--- src/rtl/plab4_net_router_input_domain_queue_tp.sv ---
// Timing-channel-protected router input queue.
// Two per-domain FIFOs feed the terminal control under a fixed,
// traffic-independent time-division slot schedule. Only the domain that
// owns the current slot can issue. The other FIFO is never popped and never
// drives the outputs.
// Optional build macro: PLAB4_NET_INPUT_QUEUE_TP_GUARD_CYCLE_EN blanks
// out_val in the last cycle of every slot.

// Per-domain circular FIFO. The pointers wrap naturally because the depth is
// a power of two.
module plab4_net_router_input_domain_queue_tp_fifo #(
  parameter int p_msg_nbits   = 44,
  parameter int p_num_entries = 2
)(
  input  logic                   clk,
  input  logic                   reset,
  input  logic                   enq,
  input  logic                   deq,
  input  logic [p_msg_nbits-1:0] enq_msg,
  output logic                   full,
  output logic                   empty,
  output logic [p_msg_nbits-1:0] head
);

  localparam int PTR_W = $clog2(p_num_entries);
  localparam int CNT_W = PTR_W + 1;
  localparam logic [CNT_W-1:0] FULL_CNT = CNT_W'(p_num_entries);

  logic [p_num_entries-1:0][p_msg_nbits-1:0] mem;
  logic [PTR_W-1:0]                          wr_ptr;
  logic [PTR_W-1:0]                          rd_ptr;
  logic [CNT_W-1:0]                          count;
  logic                                      do_enq;
  logic                                      do_deq;

  assign full   = (count == FULL_CNT);
  assign empty  = (count == '0);
  assign head   = mem[rd_ptr];
  // A full FIFO refuses a push even while it is popping in the same cycle.
  assign do_enq = enq && !full;
  assign do_deq = deq && !empty;

  // Storage write. It is cleared on reset so that the reset-state head is deterministic.
  always_ff @(posedge clk or negedge reset) begin
    if (!reset) begin
      mem <= '0;
    end else if (do_enq) begin
      mem[wr_ptr] <= enq_msg;
    end
  end

  // Pointer and occupancy update. A simultaneous push and pop leaves the count unchanged.
  always_ff @(posedge clk or negedge reset) begin
    if (!reset) begin
      wr_ptr <= '0;
      rd_ptr <= '0;
      count  <= '0;
    end else begin
      if (do_enq) wr_ptr <= wr_ptr + 1'b1;
      if (do_deq) rd_ptr <= rd_ptr + 1'b1;
      case ({do_enq, do_deq})
        2'b10:   count <= count + 1'b1;
        2'b01:   count <= count - 1'b1;
        default: count <= count;
      endcase
    end
  end

endmodule

module plab4_net_router_input_domain_queue_tp #(
  parameter int p_msg_nbits   = 44,
  parameter int p_dest_lsb    = 33,
  parameter int p_dest_nbits  = 3,
  parameter int p_num_entries = 2,
  parameter int p_slot_cycles = 4
)(
  input  logic                    clk,
  input  logic                    reset,
  input  logic                    in_val,
  output logic                    in_rdy,
  input  logic [p_msg_nbits-1:0]  in_msg,
  input  logic                    in_domain,
  output logic                    out_val,
  input  logic                    out_rdy,
  output logic [p_msg_nbits-1:0]  out_msg,
  output logic [p_dest_nbits-1:0] dest,
  output logic                    domain0,
  output logic                    domain1
);

  localparam int NUM_DOM = 2;
  localparam int SLOT_W  = (p_slot_cycles > 1) ? $clog2(p_slot_cycles) : 1;
  localparam logic [SLOT_W-1:0] SLOT_LAST = SLOT_W'(p_slot_cycles - 1);

  logic [SLOT_W-1:0]                      slot_cnt;
  logic                                   active;
  logic                                   slot_last;
  logic                                   guard;
  logic [NUM_DOM-1:0]                     enq;
  logic [NUM_DOM-1:0]                     deq;
  logic [NUM_DOM-1:0]                     full;
  logic [NUM_DOM-1:0]                     empty;
  logic [NUM_DOM-1:0][p_msg_nbits-1:0]    head;

  assign slot_last = (slot_cnt == SLOT_LAST);

`ifdef PLAB4_NET_INPUT_QUEUE_TP_GUARD_CYCLE_EN
  // Keep the slot edge quiet so that no launch straddles a domain switch.
  assign guard = slot_last;
`else
  assign guard = 1'b0;
`endif

  // Slot scheduler. It free-runs so that the schedule carries no information about the traffic.
  always_ff @(posedge clk or negedge reset) begin
    if (!reset) begin
      slot_cnt <= '0;
      active   <= 1'b0;
    end else if (slot_last) begin
      slot_cnt <= '0;
      active   <= !active;
    end else begin
      slot_cnt <= slot_cnt + 1'b1;
    end
  end

  assign domain0 = !active;
  assign domain1 = active;

  // in_rdy looks only at the addressed domain's registered fullness. This
  // keeps one domain's backpressure invisible to the other.
  assign in_rdy  = !full[in_domain];
  assign out_val = !empty[active] && !guard;
  assign out_msg = head[active];
  assign dest    = out_msg[p_dest_lsb +: p_dest_nbits];

  for (genvar d = 0; d < NUM_DOM; d++) begin : g_dom
    assign enq[d] = in_val && in_rdy && (in_domain == 1'(d));
    assign deq[d] = out_val && out_rdy && (active == 1'(d));

    plab4_net_router_input_domain_queue_tp_fifo #(
      .p_msg_nbits   (p_msg_nbits),
      .p_num_entries (p_num_entries)
    ) u_fifo (
      .clk     (clk),
      .reset   (reset),
      .enq     (enq[d]),
      .deq     (deq[d]),
      .enq_msg (in_msg),
      .full    (full[d]),
      .empty   (empty[d]),
      .head    (head[d])
    );
  end

endmodule

--- config.mk ---
export PLATFORM = asap7
export DESIGN_NAME = plab4_net_router_input_domain_queue_tp
export DESIGN_NICKNAME = d
export VERILOG_FILES = /design/src/rtl/plab4_net_router_input_domain_queue_tp.sv
export SDC_FILE = /design/constraint.sdc
export NUM_CORES = 1
export LEC_CHECK = 0
export BUFFER_PORTS_ARGS = -buffer_cell BUFx2_ASAP7_75t_R
export CORE_MARGIN = 2
export CORE_UTILIZATION = 35
export CORNER = TC
export CTS_CLUSTER_DIAMETER = 5
export CTS_CLUSTER_SIZE = 30
export DETAILED_ROUTE_END_ITERATION = 8
export PLACE_DENSITY_LB_ADDON = 0.05
export SLEW_MARGIN = 5
export SYNTH_ARGS = -nofsm -noshare
export SYNTH_HDL_FRONTEND = slang
export SYNTH_SLANG_ARGS = --single-unit
--- constraint.sdc ---
# times in ps, capacitances in fF
create_clock -name clk -period 240 [get_ports clk]
set_input_delay 24 -clock clk [delete_from_list [all_inputs] [get_ports clk]]
set_output_delay 24 -clock clk [all_outputs]
set_load 0.5 [all_outputs]
; After elaboration in Yosys (flattened, before gate mapping)
; Cells that the tools add are included.
[totals]
in_bits = 49
register_bits = 187
elab_cells = 80
[op_classes]
n_lt_le_gt_ge = 8
mux = 19
n_eq_ne = 7
bitwise = 2
addsub = 9
n_reduce_logical = 23
[op_table]
columns = operator, count
row1 = $mux W44, 8
row2 = $bwmux W88, 2
row3 = $demux W44 S1, 2
row4 = $logic_and A1 B1 Y1, 12
row5 = $lt A1 B2 Y1 const B, 6
row6 = $eq A2 B2 Y1 const B, 5
row7 = $pmux W2 S2, 2
row8 = $logic_not A1 Y1, 7
row9 = $add A2 B1 Y2 const B, 3
row10 = $add A1 B1 Y1 const B, 4
row11 = $eq A2 B1 Y1 const B, 2
row12 = $logic_not A2 Y1, 2
row13 = $mux W1, 4
row14 = $reduce_bool A2 Y1, 2
row15 = $sub A2 B1 Y2 const B, 2
row16 = $ge A1 B1 Y1 const B, 2
row17 = $mux W2, 1
row18 = $not A1 Y1, 2

; Longest topological paths before layout
; Gate-level depths: netlist (run 1).
[depth]
word_depth = 9
mapped_depth = 6
mapped_depth_nobuf = 4

; Modules after synthesis
; From an unflattened synthesis (run 1), not the netlist that was laid out.
[unflattened]
cells_unflattened = 1023
area_unflattened_um2 = 145.100
[by_module_without_submodules]
columns = module, area_each_um2, seq_area_each_um2, cells_per_inst, instances
row1 = plab4_net_router_input_domain_queue_tp_fifo, 66.631, 34.875, 451, 2
row2 = plab4_net_router_input_domain_queue_tp, 11.839, 1.137, 121, 1

; Least setup slack after synthesis (run 1)
; Ideal clock, no wire load.
[synth_path]
path_type = flip-flop to output port
start = register g_dom[1].u_fifo.rd_ptr
end = output out_msg[33]
stages_incl_launch_ff = 7
arrival_time_ps = 218.6
setup_slack_ps = -2.6
t_required_ps = 216.0
path_cell_list = DFFASRHQNx1 > BUFx2 > BUFx2 > BUFx2 > OA21x2 > AO21x1 > BUFx2
[synth_between]
elab_chain_cells = 4
[synth_lines]
columns = element, line
row1 = from (decl), 31  ; logic [PTR_W-1:0] rd_ptr;
row2 = from (signal assigned), 60  ; if (do_deq) rd_ptr <= rd_ptr + 1'b1;
row3 = $mux W44 (implied by the code) (2 in series), 38  ; assign head = mem[rd_ptr];
row4 = $mux W44 (implied by the code) (2 in series), 135  ; assign out_msg = head[active];
row5 = to (decl), 86  ; output logic [p_msg_nbits-1:0] out_msg,
; No other way between the ends. The select of a mux whose other input is x is not followed.

; Worst setup path after layout (run 1)
[layout_path]
start = register g_dom[0].u_fifo.rd_ptr
end = output dest[2]
[layout_between]
elab_chain_cells = 4
[layout_lines]
columns = element, line
row1 = from (decl), 31
row2 = from (signal assigned), 60
row3 = $mux W44 (implied by the code) (2 in series), 38
row4 = $mux W44 (implied by the code) (2 in series), 135
row5 = to (decl), 87  ; output logic [p_dest_nbits-1:0] dest,
; No other way between the ends. The select of a mux whose other input is x is not followed.

==> out/qor_table.md, run 1 <==
| Group | Parameter | Reported |
| --- | --- | --- |
| route | Post-detailed-route DRC marker count | 0 |
| global routing | Largest net degree at the start of global routing | 72 |
| die | Count of boundary I/O pins | 100 |
| clock network | Clk sinks | 187 |
| placement | Instance area at placement | 160 sq um |
| clock network | Clock-pin slew of the registers on the worst-case setup and hold paths | 17 ps |
| route | Amount of wire on M4 after detailed routing | 281 um |
| worst hold path | Class of the worst hold path | input pin to asynchronous set/reset pin |
| logic synthesis | Gate count of the mapped netlist | 984 |
| timing | Slew headroom | 63.7% |
| clock network | H-tree level count | 4 |
| logic synthesis | Ys Warns | 1 |
| logic synthesis | Basic-gate share of the synthesized area counting and, or, nand and nor cells | 15.5% |
| timing | Fin. max-slew vios | 0 |
| timing | Setup repair after global routing missed its margin | true |
| logic synthesis | Adder and majority cell fraction of the synthesized area | 0% |
| critical path | Startpoint class of the critical path | flop |
| logic synthesis | Compound-gate portion of the synthesized area | 25.3% |
| logic synthesis | Synth cell types | 25 |
| route | Highest routing layer actually used | M5 |
| timing | Tcrit/Tclk final | 137% |
| placement | Global placer's final weighted congestion | 0.541 |
| logic synthesis | Most instantiated library cell after synthesis | AO21x1_ASAP7_75t_R |
| timing | PnR worst setup slack | -88.6 ps |
| critical path | Peak fanout along the critical path | 8 |
| critical path | Required time at the endpoint of the critical path | 216 ps |
| clock network | Latest clock arrival within the worst-skew pair | 93 ps |
| timing | Number of hold-slack violations in the final timing report | 0 |
| final layout | Final non-filler cell total | 1,641 |
| final layout | Final instance area | 189 sq um |
| logic synthesis | Dominant register cell in the synthesized netlist | DFFASRHQNx1_ASAP7_75t_R |
| clock network | Root buffer cell | BUFx4_ASAP7_75t_R |
| clock network | Buffers from clock root to sink, at most | 2 |
| die | Die Span Y | 24.0 um |
| route | Post-DRT Antenna Nets | 0 |
| route | Routed wl M3 | 1.87 mm |
| timing | Layout Skew | 7.59 ps |
| logic synthesis | Xor-xnor portion of the synthesized cell area | 0.572% |
| logic synthesis | Combinational family with the most area after synthesis | compound AO/OA/AOI/OAI gates |
| global routing | Vias in the first global route | 9,757 |
| final layout | Area added between synthesis and finish | 34.6% |
| die | Initial Utilization | 35.7% |
| clock network | Number of clock buffers inserted by TritonCTS | 17 |
| power and ir drop | Worst IR drop on VDD | 6.17 mV |
| logic synthesis | Synth area leaders | DFFASRHQNx1_ASAP7_75t_R, AO21x1_ASAP7_75t_R, NAND2x1_ASAP7_75t_R |
| route | Vias post-DR | 11,105 |
| critical path | Class of the most critical setup path | flop to output port |
| timing | Final worst path period need | 329 ps |
| logic synthesis | Average instance area after synthesis | 0.143 sq um |
| die | Core area | 393 sq um |
| route | Wire length the detailed router placed on M2 | 1.66 mm |
| die | Die ar. | 577 sq um |
| logic synthesis | Portion of the post-synthesis area used by sequential elements | 50.5% |
| logic synthesis | Cell area after synthesis | 140 sq um |
| die | Die W | 24.0 um |
| final layout | Final #Nets | 1,532 |
| placement | Port buffer count | 99 |
| job | Reported max-cap violation count | 0 |
| logic synthesis | Flip-flop and latch count after synthesis | 187 |
| placement | Half-perimeter wire length after placement | 2.26 mm |
| final layout | N_diodes | 0 |
| timing | Transition time of the tightest slew-check pin | 116 ps |
| power and ir drop | Total power per unit cell area | 28,400 nW/um^2 |
| route | Total wire length after detailed routing | 3.91 mm |
| route | Iteration-0 DRC Markers | 214 |
| global routing | Aggregate global routing overflow | 0 |
| timing | Final setup violation count | 96 |
| die | Floorplan row count | 73 |
| logic synthesis | Share of synthesized registers carrying an async set or reset | 100% |
| placement | Pre-CTS setup slack | 1.69 ps |
| route | First-pass DRT Iterations | 4 |
| global routing | First-pass GRT wire length | 5.51 mm |
| logic synthesis | Proportion of netlist area held by the largest area contributor | 50.5% |
| clock network | Clock tree from TritonCTS | done |
| logic synthesis | Commonest cells in the netlist | AO21x1_ASAP7_75t_R, DFFASRHQNx1_ASAP7_75t_R, INVx1_ASAP7_75t_R |
| final layout | Count of filler cells inserted in the layout | 2,166 |
| timing | F_max | 3040 MHz |
| route | Average wire length per cell after detail routing | 2.38 um |
| critical path | Data arrival time of the worst path | 305 ps |
| critical path | Nature of the critical path endpoint | output port |
| logic synthesis | Library cell occupying the most area in the post-synthesis netlist | DFFASRHQNx1_ASAP7_75t_R |
| route | Avg Vias per Cell | 6.77 |
| outcome | Violations in the final reports | setup timing |
| final layout | Final core utilization | 48.1% |
| placement | Placed cell count | 1,390 |
| final layout | Fraction of final layout cells with drive strength greater than 1 | 35.7% |
| outcome | Run status | finished, violations left |
| timing | Post-Route Setup TNS | -4572 ps |
| global routing | All-layer global routing usage | 7.55% |
| critical path | Slack of the worst reg-to-reg path | -16 ps |
| power and ir drop | Leakage power of the design | 141 nW |
## worst paths after layout
kind / cells past startpoint / endpoint / start
setup / recovery: 6 / dest[2] / g_dom[0].u_fifo.rd_ptr$_DFFE_PN0P_
hold / removal: 5 / g_dom[0].u_fifo.mem[44]$_DFFE_PN0P_ / reset
setup reg to reg: 8 / g_dom[1].u_fifo.count[0]$_DFFE_PN0P_ / domain1$_DFFE_PN0P_
hold reg to reg: 0 / slot_cnt[0]$_DFF_PN0_ / slot_cnt[0]$_DFF_PN0_
max in group asynchronous: 6 / g_dom[1].u_fifo.mem[49]$_DFFE_PN0P_ / reset
min in group clk: 5 / g_dom[0].u_fifo.mem[35]$_DFFE_PN0P_ / in_msg[35]
## where the power goes
part	switching, mW	total [mW]	internal (mW)
combinational	1.20	2.78	1.58
clock	0.341	0.724	0.383
sequential	0.325	1.86	1.54
## metal layers
metal / vias to the layer above / track usage (%)
M7: - / 0
M6: 0 / 0
M5: 0 / 2.16
M4: 80 / 2.47
M3: 496 / 14.5
M2: 6458 / 17.8
M1: 4071 / -
## cell families (layout without fill, tap and decap cells)
group / Yosys count / after routing
AO/OA/AOI/OAI: 366 / 367
AND/OR/NAND/NOR: 247 / 247
XOR/XNOR: 5 / 5
other: 1 / 187
flip-flops: 187 / 187
buffers and inverters: 178 / 502
## per-stage QoR
step                      hold WS [ps]  total power [mW]
after floorplan                   2.84              3.76
after global placement            30.0              4.32
after detailed placement          29.6              4.33
after CTS                         1.60              5.22
after global routing             0.120              5.59
final                             8.25              5.36
## critical path: stages (launching register included)
cell,delay [ps]
DFFASRHQNx1_ASAP7_75t_R,63
BUFx6f_ASAP7_75t_R,29
BUFx6f_ASAP7_75t_R,23
NAND2x2_ASAP7_75t_R,8
OA211x2_ASAP7_75t_R,39
AO21x1_ASAP7_75t_R,27
BUFx3_ASAP7_75t_R,20
## cell usage in the layout, fill, tap and decap left out, drive strengths merged
cell	count
AND2	5
AND3	50
AND4	1
AO21	224
AO221	1
AO32	1
AOI21	44
BUF	399
DFFASRHQN	187
INV	103
NAND2	95
NOR2	91
OA21	48
OA211	49
OR2	1
OR3	4
TIEHI	187
XNOR2	2
XOR2	3
## area by class of cell
| type | instances | area (sq um) | area share, % |
|---|---|---|---|
| Clock inverter | 5 | 0.394 | 0.209 |
| Multi-Input combinational cell | 619 | 59.0 | 31.3 |
| Tap cell | 146 | 4.26 | 2.26 |
| Timing Repair Buffer | 373 | 37.0 | 19.6 |
| Sequential cell | 187 | 70.9 | 37.6 |
| Tie cell | 187 | 8.18 | 4.33 |
| Inverter | 98 | 4.46 | 2.36 |
| Clock buffer | 26 | 4.49 | 2.38 |
## what timing repair did
item | CTS | global route
resized for setup | 54 | 73
hold buffers | 147 | 17
pin swaps | 11 | 49
cloned | 4 | 19
hold endpoints to repair | 368 | 37
setup buffers | 8 | 25
setup endpoints to repair | 56 | 147
## flip-flops by register name, indices dropped and copies added, names as in the netlist
signal,count
g_dom.u_fifo.count,4
g_dom.u_fifo.rd_ptr,2
slot_cnt,2
g_dom.u_fifo.mem,176
g_dom.u_fifo.wr_ptr,2
domain1,1
Note: power is estimated with default switching activity, not from simulation.
==> inputs of run 2 (changes only) <==
Settings changed: ABC_AREA set to 1.
==> run 2 against run 1 <==
Against the previous run: the flow still finishes with violations (setup timing); global-route usage increased by 0.18 points; clock skew fell by 1.0 ps; register-to-register slack lost 31 ps; critical endpoint is now out_msg[37]; non-clock buffer count decreased by 2; synthesized cell count decreased by 10%.
==> out/qor_table.md, run 2 <==
| Group | Parameter | Reported | Change |
| --- | --- | --- | --- |
| logic synthesis | Flip-flop and latch count after synthesis | 187 | unchanged |
| timing | Fin. max-slew vios | 0 | unchanged |
| logic synthesis | Portion of the post-synthesis area used by sequential elements | 52.6% | +2.0 points |
| timing | Final worst path period need | 331 ps | +2.23 ps |
| logic synthesis | Share of synthesized registers carrying an async set or reset | 100% | unchanged |
| final layout | Registers with the most flip-flops | g_dom.u_fifo.mem x176, g_dom.u_fifo.count x4 |  |
| outcome | Violations in the final reports | setup timing |  |
| placement | Half-perimeter wire length after placement | 2.09 mm | -7.3% |
| critical path | Peak fanout along the critical path | 28 | +20 |
| clock network | Latest clock arrival within the worst-skew pair | 89 ps | -3 ps |
| placement | Global placer's final weighted congestion | 0.527 | -2.6% |
| timing | Layout Skew | 6.60 ps | -0.996 ps |
| timing | Setup repair after global routing missed its margin | true |  |
| power and ir drop | Worst IR drop on VDD | 6.84 mV | +11% |
| critical path | Data arrival time of the worst path | 307 ps | +2 ps |
| logic synthesis | Adder and majority cell fraction of the synthesized area | 0% | unchanged |
| clock network | Clock tree from TritonCTS | done |  |
| worst hold path | Class of the worst hold path | input pin to flop |  |
| timing | Final setup violation count | 212 | +120% |
| clock network | Root buffer cell | BUFx4_ASAP7_75t_R |  |
| clock network | Clk sinks | 187 | unchanged |
| die | Die ar. | 558 sq um | -3.2% |
| route | Avg Vias per Cell | 6.80 | +0.46% |
| logic synthesis | Commonest cells in the netlist | AO21x1_ASAP7_75t_R, DFFASRHQNx1_ASAP7_75t_R, NAND2x1_ASAP7_75t_R |  |
| logic synthesis | Cell area after synthesis | 135 sq um | -3.8% |
| route | Post-DRT Antenna Nets | 0 | unchanged |
| final layout | N_diodes | 0 | unchanged |
| logic synthesis | Combinational family with the most area after synthesis | compound AO/OA/AOI/OAI gates |  |
| final layout | Biggest register | g_dom.u_fifo.mem |  |
| global routing | Vias in the first global route | 9,225 | -5.5% |
| logic synthesis | Most instantiated library cell after synthesis | AO21x1_ASAP7_75t_R |  |
| power and ir drop | Total power per unit cell area | 27,100 nW/um^2 | -4.7% |
| final layout | Count of filler cells inserted in the layout | 2,001 | -7.6% |
| logic synthesis | Basic-gate share of the synthesized area counting and, or, nand and nor cells | 15.7% | +0.27 points |
| route | Routed wl M3 | 1.92 mm | +2.9% |
| timing | Tcrit/Tclk final | 138% | +0.93 points |
| logic synthesis | Library cell occupying the most area in the post-synthesis netlist | DFFASRHQNx1_ASAP7_75t_R |  |
| final layout | Commonest cells after routing, fill and taps aside | AO21x1_ASAP7_75t_R, BUFx2_ASAP7_75t_R, DFFASRHQNx1_ASAP7_75t_R, TIEHIx1_ASAP7_75t_R, NAND2x1_ASAP7_75t_R |  |
| timing | F_max | 3020 MHz | -0.67% |
| die | Core area | 380 sq um | -3.2% |
| timing | Worst hold margin | 8.14 ps | -0.120 ps |
| final layout | Largest register FFs | 176 | unchanged |
| final layout | Final core utilization | 50.6% | +2.6 points |
| critical path | Nature of the critical path endpoint | output port |  |
| logic synthesis | Synth area leaders | DFFASRHQNx1_ASAP7_75t_R, AO21x1_ASAP7_75t_R, NAND2x1_ASAP7_75t_R |  |
| final layout | Fraction of final layout cells with drive strength greater than 1 | 42.8% | +7.2 points |
| logic synthesis | Ys Warns | 1 | unchanged |
| route | Vias post-DR | 10,537 | -5.1% |
| timing | Number of hold-slack violations in the final timing report | 0 | unchanged |
| final layout | Final instance area | 192 sq um | +2.0% |
| logic synthesis | Average instance area after synthesis | 0.153 sq um | +7.2% |
| power and ir drop | Leakage power of the design | 163 nW | +16% |
| timing | Transition time of the tightest slew-check pin | 163 ps | +46.4 ps |
| final layout | Area added between synthesis and finish | 42.6% |  |
| clock network | Clock-pin slew of the registers on the worst-case setup and hold paths | 18 ps | about the same |
| global routing | Aggregate global routing overflow | 0 | unchanged |
| die | Die Span Y | 23.6 um | -1.6% |
| job | Reported max-cap violation count | 0 | unchanged |
| die | Initial Utilization | 35.5% | -0.22 points |
| placement | Port buffer count | 99 | unchanged |
| route | Post-detailed-route DRC marker count | 0 | unchanged |
| global routing | First-pass GRT wire length | 5.38 mm | -2.4% |
| clock network | Buffers from clock root to sink, at most | 2 | unchanged |
| route | Wire length the detailed router placed on M2 | 1.57 mm | -5.4% |
| die | Die W | 23.6 um | -1.6% |
| clock network | H-tree level count | 4 | unchanged |
| die | Count of boundary I/O pins | 100 | unchanged |
| route | Total wire length after detailed routing | 3.84 mm | -1.8% |
| route | Amount of wire on M4 after detailed routing | 268 um | -4.6% |
| logic synthesis | Dominant register cell in the synthesized netlist | DFFASRHQNx1_ASAP7_75t_R |  |
| timing | Slew headroom | 49.2% | -14 points |
| critical path | Startpoint class of the critical path | flop |  |
| timing | PnR worst setup slack | -90.8 ps | -2.23 ps |
| logic synthesis | Synth cell types | 20 | -20% |
| clock network | Number of clock buffers inserted by TritonCTS | 17 | unchanged |
| final layout | Most common library cell in the layout ignoring fill and taps | AO21x1_ASAP7_75t_R |  |
| die | Floorplan row count | 72 | -1.4% |
| global routing | All-layer global routing usage | 7.73% | +0.18 points |
| route | Iteration-0 DRC Markers | 159 | -26% |
| route | Average wire length per cell after detail routing | 2.48 um | +4.0% |
| logic synthesis | Xor-xnor portion of the synthesized cell area | 1.43% | +0.85 points |
| logic synthesis | Gate count of the mapped netlist | 883 | -10% |
| route | First-pass DRT Iterations | 4 | unchanged |
| critical path | Class of the most critical setup path | flop to output port |  |
| logic synthesis | Compound-gate portion of the synthesized area | 25.6% | +0.31 points |
| final layout | Final #Nets | 1,442 | -5.9% |
| critical path | Required time at the endpoint of the critical path | 216 ps | about the same |
| placement | Instance area at placement | 155 sq um | -3.1% |
| outcome | Run status | finished, violations left |  |
| logic synthesis | Proportion of netlist area held by the largest area contributor | 52.6% | +2.0 points |
| global routing | Largest net degree at the start of global routing | 46 | -36% |
| critical path | Slack of the worst reg-to-reg path | -46 ps | -31 ps |
==> run 2: cell count changes after synthesis, sizes merged, moves of 13 or more <==
cell	change
NAND2	+88
INV	-83
AND3	-49
OA211	-48
OAI21	+46
OA21	+40
AOI21	-38
NOR2	-37
BUF	-13
==> run 2: worst paths after layout <==
check                                                     from                              endpoint  cells past startpoint
setup / recovery                           domain1$_DFFE_PN0P_                           out_msg[37]                      6
hold / removal                                          in_val  g_dom[1].u_fifo.count[1]$_DFFE_PN0P_                      6
setup reg to reg                           domain1$_DFFE_PN0P_  g_dom[1].u_fifo.count[0]$_DFFE_PN0P_                      8
hold reg to reg            g_dom[0].u_fifo.mem[30]$_DFFE_PN0P_   g_dom[0].u_fifo.mem[30]$_DFFE_PN0P_                      1
max in group asynchronous                                reset   g_dom[1].u_fifo.mem[66]$_DFFE_PN0P_                      5
min in group asynchronous                                reset   g_dom[0].u_fifo.mem[26]$_DFFE_PN0P_                      5
==> run 2: repair_timing <==
action                     CTS  global route
gates cloned                23            19
setup endpoints to repair  170           198
hold buffers               139             0
setup buffers               23            22
gates resized for setup    149           136
hold endpoints to repair   239             0
pin swaps                   10            27
==> run 2: layout make-up <==
type                    count  area [sq um]  share of cell area [%]
inverters                  15         0.758                   0.394
well taps                 144          4.20                    2.18
repair buffers            371          39.6                    20.6
tie cells                 187          8.18                    4.25
flip-flops and latches    187          70.9                    36.8
clock inverters             2         0.160                  0.0834
clock buffers              30          5.55                    2.89
multi-input cells         614          63.1                    32.8
==> run 2: critical path: stages (launching register included) <==
cell and delay, ps:
DFFASRHQNx1_ASAP7_75t_R 68, INVx2_ASAP7_75t_R 25, BUFx12f_ASAP7_75t_R 30, AO21x1_ASAP7_75t_R 28, AO21x1_ASAP7_75t_R 23, NAND2x1_ASAP7_75t_R 15, BUFx2_ASAP7_75t_R 20
==> run 2: kinds of logic (layout without fill, tap and decap cells) <==
kind of cell    Yosys count  in the layout
flops                   187            187
other cells               1            187
buf+inv                  82            418
simple gates            239            240
xor+xnor                 12             12
compound gates          362            362
==> run 2: per-stage QoR <==
step | std cells | setup WS (ps) | power (mW) | setup TNS [ps]
finish | 1550 | -90.8 | 5.21 | -7827
global placement | 1299 | -10.6 | 3.91 | -291
floorplan | 1069 | -14.4 | 3.41 | -1031
detailed placement | 1299 | -10.3 | 3.92 | -267
CTS | 1516 | -90.4 | 5.04 | -6604
global route | 1550 | -107 | 5.41 | -10005
==> run 2: power by group <==
group          switching, mW  internal, mW  total [mW]
clock                  0.337         0.469       0.806
combinational           1.05          1.41        2.46
sequential             0.372          1.58        1.95
==> run 2: layer usage <==
layer | GRT usage, % | share of wire [%] | up-vias
M1 | - | - | 3775
M2 | 18.0 | 41 | 6191
M3 | 15.9 | 50 | 493
M4 | 2.25 | 7.0 | 78
M5 | 1.51 | 2.1 | 0
M6 | 0 | 0 | 0
M7 | 0 | 0 | -
==> inputs of run 3 (changes only) <==
Settings changed: SYNTH_HIERARCHICAL set to 1, SYNTH_MINIMUM_KEEP_SIZE set to 0.
==> run 3 against run 2 <==
Against the previous run: highest routed layer unchanged; largest power group unchanged; global-route usage decreased by 0.26 points; largest cell class is now multi-input combinational cells; the flow still finishes with violations (setup timing); sequential cell count unchanged; combinational power increased by 59%; hold slack got worse by 1.7 ps; fmax increased by 4.1%.
==> out/qor_table.md, run 3 <==
| Group | Parameter | Reported | Change |
| --- | --- | --- | --- |
| outcome | Run status | finished, violations left |  |
| outcome | Violations in the final reports | setup timing |  |
| critical path | Cell count along the critical path | 7 | +1 |
| placement | Half-perimeter wire length after placement | 2.84 mm | +36% |
| die | Die W | 27.0 um | +14% |
| final layout | Registers with the most flip-flops | g_dom.u_fifo/mem x176, g_dom.u_fifo/count x4 |  |
| final layout | Fraction of final layout cells with drive strength greater than 1 | 26.5% | -16 points |
| clock network | Latest clock arrival within the worst-skew pair | 82 ps | -7 ps |
| die | Core area | 521 sq um | +37% |
| power and ir drop | Overall Power | 6.65 mW | +28% |
| timing | Final worst path period need | 318 ps | -13.1 ps |
| power and ir drop | Relative contribution of the clock network to total power | 15.6% | about the same |
| logic synthesis | Library cell occupying the most area in the post-synthesis netlist | DFFASRHQNx1_ASAP7_75t_R |  |
| timing | F_max | 3150 MHz | +4.1% |
| route | Routed wl M3 | 2.21 mm | +15% |
| clock network | Buffers from clock root to sink, at most | 2 | unchanged |
| clock network | H-tree level count | 4 | unchanged |
| critical path | Startpoint class of the critical path | flop |  |
| placement | Port buffer count | 99 | unchanged |
| logic synthesis | Gate count of the mapped netlist | 1,372 | +55% |
| die | Die ar. | 730 sq um | +31% |
| route | Iteration-0 DRC Markers | 196 | +23% |
| route | Total wire length after detailed routing | 4.45 mm | +16% |
| logic synthesis | Portion of the post-synthesis area used by sequential elements | 38.2% | -14 points |
| final layout | Area of the multi-input gates | 103 sq um | +63% |
| critical path | Data arrival time of the worst path | 294 ps | -13 ps |
| clock network | Clock-pin slew of the registers on the worst-case setup and hold paths | 14 ps | -4 ps |
| timing | Transition time of the tightest slew-check pin | 183 ps | +20.6 ps |
| logic synthesis | Average instance area after synthesis | 0.135 sq um | -12% |
| logic synthesis | Combinational family with the most area after synthesis | simple AND/OR/NAND/NOR gates |  |
| die | Die Span Y | 27.0 um | +14% |
| critical path | Critical Path End | out_msg[4] |  |
| power and ir drop | Combinational share of power | 59.0% | +12 points |
| route | Post-detailed-route DRC marker count | 0 | unchanged |
| critical path | Length in cells of the worst reg-to-reg path | 11 | +3 |
| die | Initial Utilization | 35.6% | +0.13 points |
| power and ir drop | Net switching component of the power | 2.96 mW | +68% |
| logic synthesis | Compound-gate portion of the synthesized area | 18.8% | -6.8 points |
| power and ir drop | Internal power contribution | 3.69 mW | +6.8% |
| route | First-pass DRT Iterations | 4 | unchanged |
| final layout | Count of filler cells inserted in the layout | 2,746 | +37% |
| critical path | Family with the most delay on the worst path | buffers and inverters |  |
| timing | Post-Route Setup TNS | -9967 ps | -2140 ps |
| power and ir drop | Switching fraction of total power | 44.5% | +11 points |
| critical path | Longest individual stage delay on the worst path | 58 ps | -10 ps |
| timing | Final setup violation count | 231 | +9.0% |
| critical path | Combined buffer and inverter count along the critical path | 3 | unchanged |
| logic synthesis | Share of synthesized registers carrying an async set or reset | 100% | unchanged |
| logic synthesis | Synth area leaders | DFFASRHQNx1_ASAP7_75t_R, NAND3x1_ASAP7_75t_R, OAI21x1_ASAP7_75t_R |  |
| critical path | Launch point of the worst path | g_dom[0].u_fifo/rd_ptr$_DFFE_PN0P_ |  |
| critical path | Nature of the critical path endpoint | output port |  |
| timing | Layout Skew | 6.39 ps | -0.212 ps |
| final layout | Most common library cell in the layout ignoring fill and taps | INVx1_ASAP7_75t_R |  |
| global routing | All-layer global routing usage | 7.47% | -0.26 points |
| critical path | Most common cell type on the critical path | BUFx6f_ASAP7_75t_R |  |
| final layout | Area added between synthesis and finish | 33.6% |  |
| job | Reported max-cap violation count | 0 | unchanged |
| global routing | Largest net degree at the start of global routing | 90 | +96% |
| route | Avg Vias per Cell | 6.41 | -5.7% |
| timing | Slew headroom | 42.7% | -6.4 points |
| timing | Worst hold margin | 6.46 ps | -1.68 ps |
| clock network | Clk sinks | 187 | unchanged |
| die | Floorplan row count | 84 | +17% |
| clock network | Number of clock buffers inserted by TritonCTS | 17 | unchanged |
| power and ir drop | Worst IR drop on VDD | 12.2 mV | +78% |
| logic synthesis | Dominant register cell in the synthesized netlist | DFFASRHQNx1_ASAP7_75t_R |  |
| timing | Number of hold-slack violations in the final timing report | 0 | unchanged |
| route | Post-DRT Antenna Nets | 0 | unchanged |
| timing | Fin. max-slew vios | 0 | unchanged |
| power and ir drop | Sequential Power Share | 25.4% | -12 points |
| global routing | First-pass GRT wire length | 6.83 mm | +27% |
| logic synthesis | Xor-xnor portion of the synthesized cell area | 0.692% | -0.73 points |
| critical path | FF-to-FF End | g_dom[1].u_fifo/mem[56]$_DFFE_PN0P_ |  |
| critical path | Slack of the worst reg-to-reg path | -50 ps | -4 ps |
| critical path | Cell-by-cell trace of the critical path | BUFx6f > BUFx6f > NOR2x1 > AO21x1 > NAND2x1 > OAI21x1 > BUFx2 |  |
| critical path | Slowest stage cell on the critical path | DFFASRHQNx1_ASAP7_75t_R |  |
| timing | Setup repair after global routing missed its margin | true |  |
| die | Count of boundary I/O pins | 100 | unchanged |
| route | Vias post-DR | 12,798 | +21% |
| logic synthesis | Flip-flop and latch count after synthesis | 187 | unchanged |
| logic synthesis | Most instantiated library cell after synthesis | INVx1_ASAP7_75t_R |  |
| final layout | Final core utilization | 47.6% | -3.1 points |
| placement | Global placer's final weighted congestion | 0.540 | +2.4% |
| logic synthesis | Proportion of netlist area held by the largest area contributor | 38.2% | -14 points |
| global routing | Vias in the first global route | 12,079 | +31% |
| route | Average wire length per cell after detail routing | 2.23 um | -10% |
| power and ir drop | Leakage power of the design | 191 nW | +17% |
| clock network | Clock tree from TritonCTS | done |  |
| critical path | Required time at the endpoint of the critical path | 216 ps | about the same |
| worst hold path | Class of the worst hold path | input pin to asynchronous set/reset pin |  |
| final layout | Area used by sequential logic in the layout | 70.9 sq um | unchanged |
| route | Amount of wire on M4 after detailed routing | 253 um | -5.6% |
| placement | Instance area at placement | 211 sq um | +36% |
| logic synthesis | Synth cell types | 20 | unchanged |
| global routing | Aggregate global routing overflow | 0 | unchanged |
| critical path | Start of the worst register-to-register path | g_dom[1].u_fifo/count[1]$_DFFE_PN0P_ |  |
| logic synthesis | Basic-gate share of the synthesized area counting and, or, nand and nor cells | 30.7% | +15 points |
| route | Wire length the detailed router placed on M2 | 1.91 mm | +22% |
| final layout | Final instance area | 248 sq um | +29% |
| power and ir drop | Total power per unit cell area | 26,900 nW/um^2 | -0.89% |
| logic synthesis | Ys Warns | 34 | +33 |
| timing | PnR worst setup slack | -77.7 ps | +13.1 ps |
| critical path | Class of the most critical setup path | flop to output port |  |
| logic synthesis | Commonest cells in the netlist | INVx1_ASAP7_75t_R, NAND2x1_ASAP7_75t_R, OAI21x1_ASAP7_75t_R |  |
| timing | Tcrit/Tclk final | 132% | -5.5 points |
| logic synthesis | Adder and majority cell fraction of the synthesized area | 0% | unchanged |
| critical path | Peak fanout along the critical path | 12 | -57% |
| final layout | Final #Nets | 1,866 | +29% |
| logic synthesis | Cell area after synthesis | 185 sq um | +37% |
| final layout | N_diodes | 0 | unchanged |
| final layout | Biggest register | g_dom.u_fifo/mem |  |
| clock network | Root buffer cell | BUFx8_ASAP7_75t_R |  |
| final layout | Largest register FFs | 176 | unchanged |
| final layout | Commonest cells after routing, fill and taps aside | INVx1_ASAP7_75t_R, NAND2x1_ASAP7_75t_R, OAI21x1_ASAP7_75t_R |  |
-- run 3: how the worst min path moves through the flow --
stage,endpoint,slack (ps),depth (start not counted)
floorplan,domain1$_DFFE_PN0P_,3,0
global placement,g_dom[0].u_fifo/mem[20]$_DFFE_PN0P_,42,1
detailed placement,g_dom[1].u_fifo/mem[22]$_DFFE_PN0P_,40,1
CTS,g_dom[1].u_fifo/mem[71]$_DFFE_PN0P_,3,5
global route,g_dom[0].u_fifo/mem[60]$_DFFE_PN0P_,2,4
finish,g_dom[0].u_fifo/mem[60]$_DFFE_PN0P_,6,4
-- run 3: layer usage --
metal / vias up / share of wire, % / track usage, %
M2: 7399 / 43 / 17.4
M5: 0 / 1.9 / 1.47
M6: 0 / 0 / 0
M7: - / 0 / 0
M1: 4921 / - / -
M4: 73 / 5.7 / 2.36
M3: 405 / 50 / 15.1
-- run 3: final cells by class --
class                           count  area share [%]
Clock buffer                       26            2.85
Clock inverter                      5           0.200
Inverter                          236            4.27
Multi-Input combinational cell    833            41.6
Sequential cell                   187            28.6
Tap cell                          168            1.98
Tie cell                          187            3.30
Timing Repair Buffer              355            17.2
-- run 3: kinds of logic (layout without fill, tap and decap cells) --
family / after synthesis / in the layout
XOR/XNOR: 8 / 8
buffers and inverters: 349 / 622
flip-flops: 187 / 187
AND/OR/NAND/NOR: 503 / 503
other: 3 / 187
AO/OA/AOI/OAI: 322 / 322
-- run 3: power groups by stage --
stage | Sequential, mW | Combinational (mW) | Clock, mW
2_1_floorplan | 1.68 | 2.78 | 0
3_3_place_gp | 1.71 | 3.48 | 0
3_5_place_dp | 1.71 | 3.48 | 0
4_1_cts | 1.69 | 3.89 | 1.05
5_1_grt | 1.71 | 4.15 | 1.08
6_report | 1.69 | 3.92 | 1.04
-- run 3: tightest hold or removal path: cells and delay by family --
family	cells	cell delay [ps]
buf+inv	4	92
-- run 3: stage by stage --
| step | cells | worst slack [ps] |
|---|---|---|
| 3_3_place_gp | 1828 | -30.8 |
| 2_1_floorplan | 1556 | -42.0 |
| 3_5_place_dp | 1828 | -33.4 |
| 6_report | 1997 | -77.7 |
| 5_1_grt | 1997 | -94.5 |
| 4_1_cts | 1993 | -86.1 |
-- run 3: what timing repair did --
item / in CTS / in global routing
pin swaps: 64 / 78
hold buffers: 92 / 0
resized for setup: 161 / 63
gates cloned: 26 / 3
hold endpoints to repair: 213 / 0
setup buffers: 19 / 7
setup endpoints to repair: 232 / 233
